<file path="src/rtl/downsizing.sv">
// Width-halving stream stage: each 2W-bit word leaves as two W-bit beats, upper half first.
// A one-entry skid register keeps in_tready a pure flop output.
module downsizing #(
   parameter int W = 40
) (
   input  logic           aclk,
   input  logic           areset,
   input  logic [2*W-1:0] in_tdata,
   input  logic           in_tvalid,
   output logic           in_tready,
   output logic [W-1:0]   out_tdata,
   output logic           out_tvalid,
   input  logic           out_tready,
   output logic           out_tlast
);

   typedef enum logic [1:0] {
      IDLE = 2'd0,
      HI   = 2'd1,
      LO   = 2'd2
   } state_t;

   state_t         state;
   state_t         state_nx;
   logic [2*W-1:0] data_r;
   logic [2*W-1:0] data_nx;
   logic [2*W-1:0] skid_data;
   logic [2*W-1:0] skid_nx;
   logic           skid_valid;
   logic           skid_valid_nx;

   logic in_hs;
   logic out_hs;
   logic main_free;

   assign in_tready  = ~skid_valid;
   assign out_tvalid = (state != IDLE);
   assign out_tlast  = (state == LO);
   assign out_tdata  = (state == LO) ? data_r[W-1:0] : data_r[2*W-1:W];

   assign in_hs     = in_tvalid & in_tready;
   assign out_hs    = out_tvalid & out_tready;
   assign main_free = (state == IDLE) | ((state == LO) & out_hs);

   always_ff @(posedge aclk or posedge areset) begin
      if (areset) begin
         state      <= IDLE;
         data_r     <= '0;
         skid_data  <= '0;
         skid_valid <= 1'b0;
      end else begin
         state      <= state_nx;
         data_r     <= data_nx;
         skid_data  <= skid_nx;
         skid_valid <= skid_valid_nx;
      end
   end

   // Skid drains before new input so word order is preserved.
   always_comb begin
      state_nx      = state;
      data_nx       = data_r;
      skid_nx       = skid_data;
      skid_valid_nx = skid_valid;
      if ((state == HI) && out_hs) begin
         state_nx = LO;
      end
      if (main_free) begin
         if (skid_valid) begin
            data_nx       = skid_data;
            skid_valid_nx = 1'b0;
            state_nx      = HI;
         end else if (in_hs) begin
            data_nx  = in_tdata;
            state_nx = HI;
         end else begin
            state_nx = IDLE;
         end
      end else if (in_hs) begin
         skid_nx       = in_tdata;
         skid_valid_nx = 1'b1;
      end
   end

endmodule

</file>
<file path="config.mk">
export PLATFORM = asap7
export DESIGN_NAME = downsizing
export DESIGN_NICKNAME = d
export VERILOG_FILES = /design/src/rtl/downsizing.sv
export SDC_FILE = /design/constraint.sdc
export NUM_CORES = 1
export LEC_CHECK = 0
export ABC_AREA = 1
export BUFFER_PORTS_ARGS = -buffer_cell BUFx2_ASAP7_75t_R
export CAP_MARGIN = 20
export CORE_ASPECT_RATIO = 0.5
export CORE_MARGIN = 1.5
export CORE_UTILIZATION = 40
export CORNER = BC
export DETAILED_ROUTE_END_ITERATION = 8
export GPL_TIMING_DRIVEN = 0
export PLACE_DENSITY = 0.7
export SETUP_SLACK_MARGIN = 30.0
export SLEW_MARGIN = 15
export SYNTH_ARGS = -nofsm -noshare
export SYNTH_HDL_FRONTEND = slang
export SYNTH_SLANG_ARGS = --single-unit
</file>
<file path="constraint.sdc">
# times in ps, capacitances in fF
create_clock -name aclk -period 580 [get_ports aclk]
set_clock_uncertainty 10 [all_clocks]
set_input_delay 145 -clock aclk [delete_from_list [all_inputs] [get_ports aclk]]
set_output_delay 145 -clock aclk [all_outputs]
set_load 1 [all_outputs]
</file>
==> impl_metrics.toml <==
[timing]
hold_viol = 0
grt_setup_unrepaired = "no"
fmax_ghz = 2.47
tightestPinTransition_ps = 95.6
relSlewSlack = 0.701
setup-violations-final = 0
tns_ps = 0
timing.final.max_slew_violations = 0
min_period_ps = 405
finalCritPeriodShare = 0.699

[power]
p_leak_nw = 80.2
p_sw_frac = 0.459
p_total_mw = 2.87
p_sw_mw = 1.31
clock_power_share = 0.197
p_comb_frac = 0.523
seq_power_share = 0.280
cell_internal_pwr_mw = 1.55
cellPowerDensity_nw_per_um2 = 16200
ir_drop_mv = 4.53

[die]
core_um2 = 360
dieHeight_um = 16.6
dieArea_um2 = 502
row_count = 49
start_util = 0.412
io_pins = 127
die_width_um = 30.2

[synthesis]
synth.avg_cell_area_um2 = 0.138
synth_simple_gate_area_frac = 0.209
yosys_warnings = 1
synth_comb_area_leader = "compound AO/OA/AOI/OAI gates"
syn-instance-count = 1072
synth_seq_area_share = 0.417
syn-cell-area_um2 = 148
synth_xor_xnor_area_share = 0
synthAdderAreaFrac = 0
synth_compound_area_frac = 0.278
yosys.cell_types.count = 17
synth-seq-cells = 163

[worst_setup_path]
worstReg2RegStart = "skid_valid"
critPathLaunch = "state[1]"
crit_type = "register to output port"
cp_max_fo = 10
cp-end-kind = "output port"
crit_slowest_cell = "DFFASRHQNx1"
cpMostUsedCell = "BUFx2"
reg2reg_depth = 8
worstPathArrival_ps = 250
path_cells = "INVx1, NAND2x1, BUFx2, NOR2x1, AO21x1, BUFx2"
critPathRequiredTime_ps = 425
cp-start-kind = "register"
slowest_delay_ps = 51

[hold_path]
holdPathStages = 3
hp-class = "register to register"
hold_start = "skid_data[38]"

[clock_tree]
tritoncts = "built"
cts_max_path_buffers = 2
htreeDepth = 4
cts.sinks = 163
clk_pin_slew_ps = 11
ctsResizeCount = 0
cts-buffers-inserted = 17
cts_setup_buffers = 0
ctsHoldBuffers = 0
root_buffer = "BUFx8"
insertion_delay_ps = 59

[routing]
avgViaCountPerCell = 6.81
firstDrtPassIters = 4
routed_wl_um = 3270
drc_errors = 0
wl_per_cell_um = 2.15
drtIter0Drc = 159
via_count = 10337
antenna_left = 0

[place]
gp_congestion = 0.589
dpl_cell_area_um2 = 169
numPortBuffers = 126
dp.cells = 1486
hpwl_um = 2550

[final_layout]
area_delta_synth_final_pct = 19.4
stdcell_area_um2 = 177
drive_gt1_frac = 0.184
fin_cells = 1518
final_core_util = 0.492
layout.nets = 1466
n_antenna_cell = 0

[global_route]
grt_pass1_vias = 9884
global_route.usage.total = 0.0803
grt_overflow = 0
grt_pass1_wl_um = 5210
grt_max_degree = 48

[flow_run]
max_cap_violations = 0

[run_status]
status = "finished, final reports clean"
[layout make-up]
| cell class | instances | area, um2 |
|---|---|---|
| tap | 123 | 3.59 |
| sequential | 163 | 61.8 |
| timing repair buffer | 129 | 10.1 |
| fill | 1798 | 183 |
| inverter | 169 | 7.49 |
| tie | 163 | 7.13 |
| buffer | 88 | 6.77 |
| multi-input combinational | 651 | 72.3 |
| clock inverter | 3 | 0.262 |
| clock buffer | 29 | 7.71 |
[flip-flops by register name, summed over array words and instances, names as in the netlist]
name / count
data_r: 80
skid_data: 80
state: 2
skid_valid: 1
[critical path: cells and delay by family (launching register included)]
family | cells | cell delay (ps)
compound gates | 1 | 18
flops | 1 | 51
simple gates | 2 | 48
buf+inv | 3 | 72
[cell families after synthesis]
kind of cell,after synthesis
other,1
flip-flops,163
AND/OR/NAND/NOR,287
buffers and inverters,257
AO/OA/AOI/OAI,364
[placed cells by master (no fill, tap or decap), drive strengths merged]
master | Yosys | final
NOR2 | 121 | 121
AND2 | 2 | 2
OAI21 | 242 | 242
OA21 | 1 | 1
DFFASRHQN | 163 | 163
BUF | 88 | 246
NAND3 | 80 | 80
INV | 169 | 172
TIEHI | 1 | 163
NAND2 | 84 | 84
AOI21 | 81 | 81
AO21 | 40 | 40
[synthesized netlist by cell type]
cell type | instances | share of area
BUFx4f | 2 | 0.0016
NOR2x1 | 121 | 0.071
INVx1 | 167 | 0.049
TIEHIx1 | 1 | 0.00029
NAND2x1 | 83 | 0.049
AO21x1 | 40 | 0.024
INVx5 | 1 | 0.00069
INVx2 | 1 | 0.00039
NAND2x2 | 1 | 0.00098
AOI21x1 | 81 | 0.064
BUFx3 | 18 | 0.011
OA21x2 | 1 | 0.00069
AND2x2 | 2 | 0.0012
DFFASRHQNx1 | 163 | 0.42
OAI21x1 | 242 | 0.19
BUFx2 | 68 | 0.033
NAND3x1 | 80 | 0.086
[per-stage QoR]
stage / hold slack (ps) / setup slack (ps)
2_1_floorplan: 33.5 / 119
3_3_place_gp: 34.4 / 8.79
3_5_place_dp: 34.8 / 237
4_1_cts: 35.0 / 172
5_1_grt: 35.8 / 162
6_report: 32.4 / 175
[routing by layer]
| metal | wire, um | share of wire | GRT usage | vias to the layer above |
|---|---|---|---|---|
| M5 | 206 | 0.063 | 0.0343 | 0 |
| M6 | 0 | 0 | 0 | 0 |
| M7 | 0 | 0 | 0 | - |
| M3 | 1620 | 0.49 | 0.159 | 551 |
| M2 | 1180 | 0.36 | 0.177 | 5774 |
| M4 | 268 | 0.082 | 0.0224 | 142 |
| M1 | - | - | - | 3870 |
[power by group through the flow]
stage	logic (mW)	clock network, mW	registers [mW]
after CTS	1.51	0.570	0.803
after global routing	1.58	0.584	0.812
after global placement	1.48	0	0.814
after detailed placement	1.50	0	0.811
after floorplan	1.25	0	0.801
final	1.50	0.566	0.802
[path summary, 6_finish.rpt]
check                      slack (ps)             to
max                               175  out_tdata[25]
min                                32     data_r[38]
max reg2reg                       359      data_r[4]
min reg2reg                        32     data_r[38]
max in group asynchronous         358   skid_data[7]
min in group asynchronous          86  skid_data[73]
No activity file was read; power rests on OpenSTA's default activity.
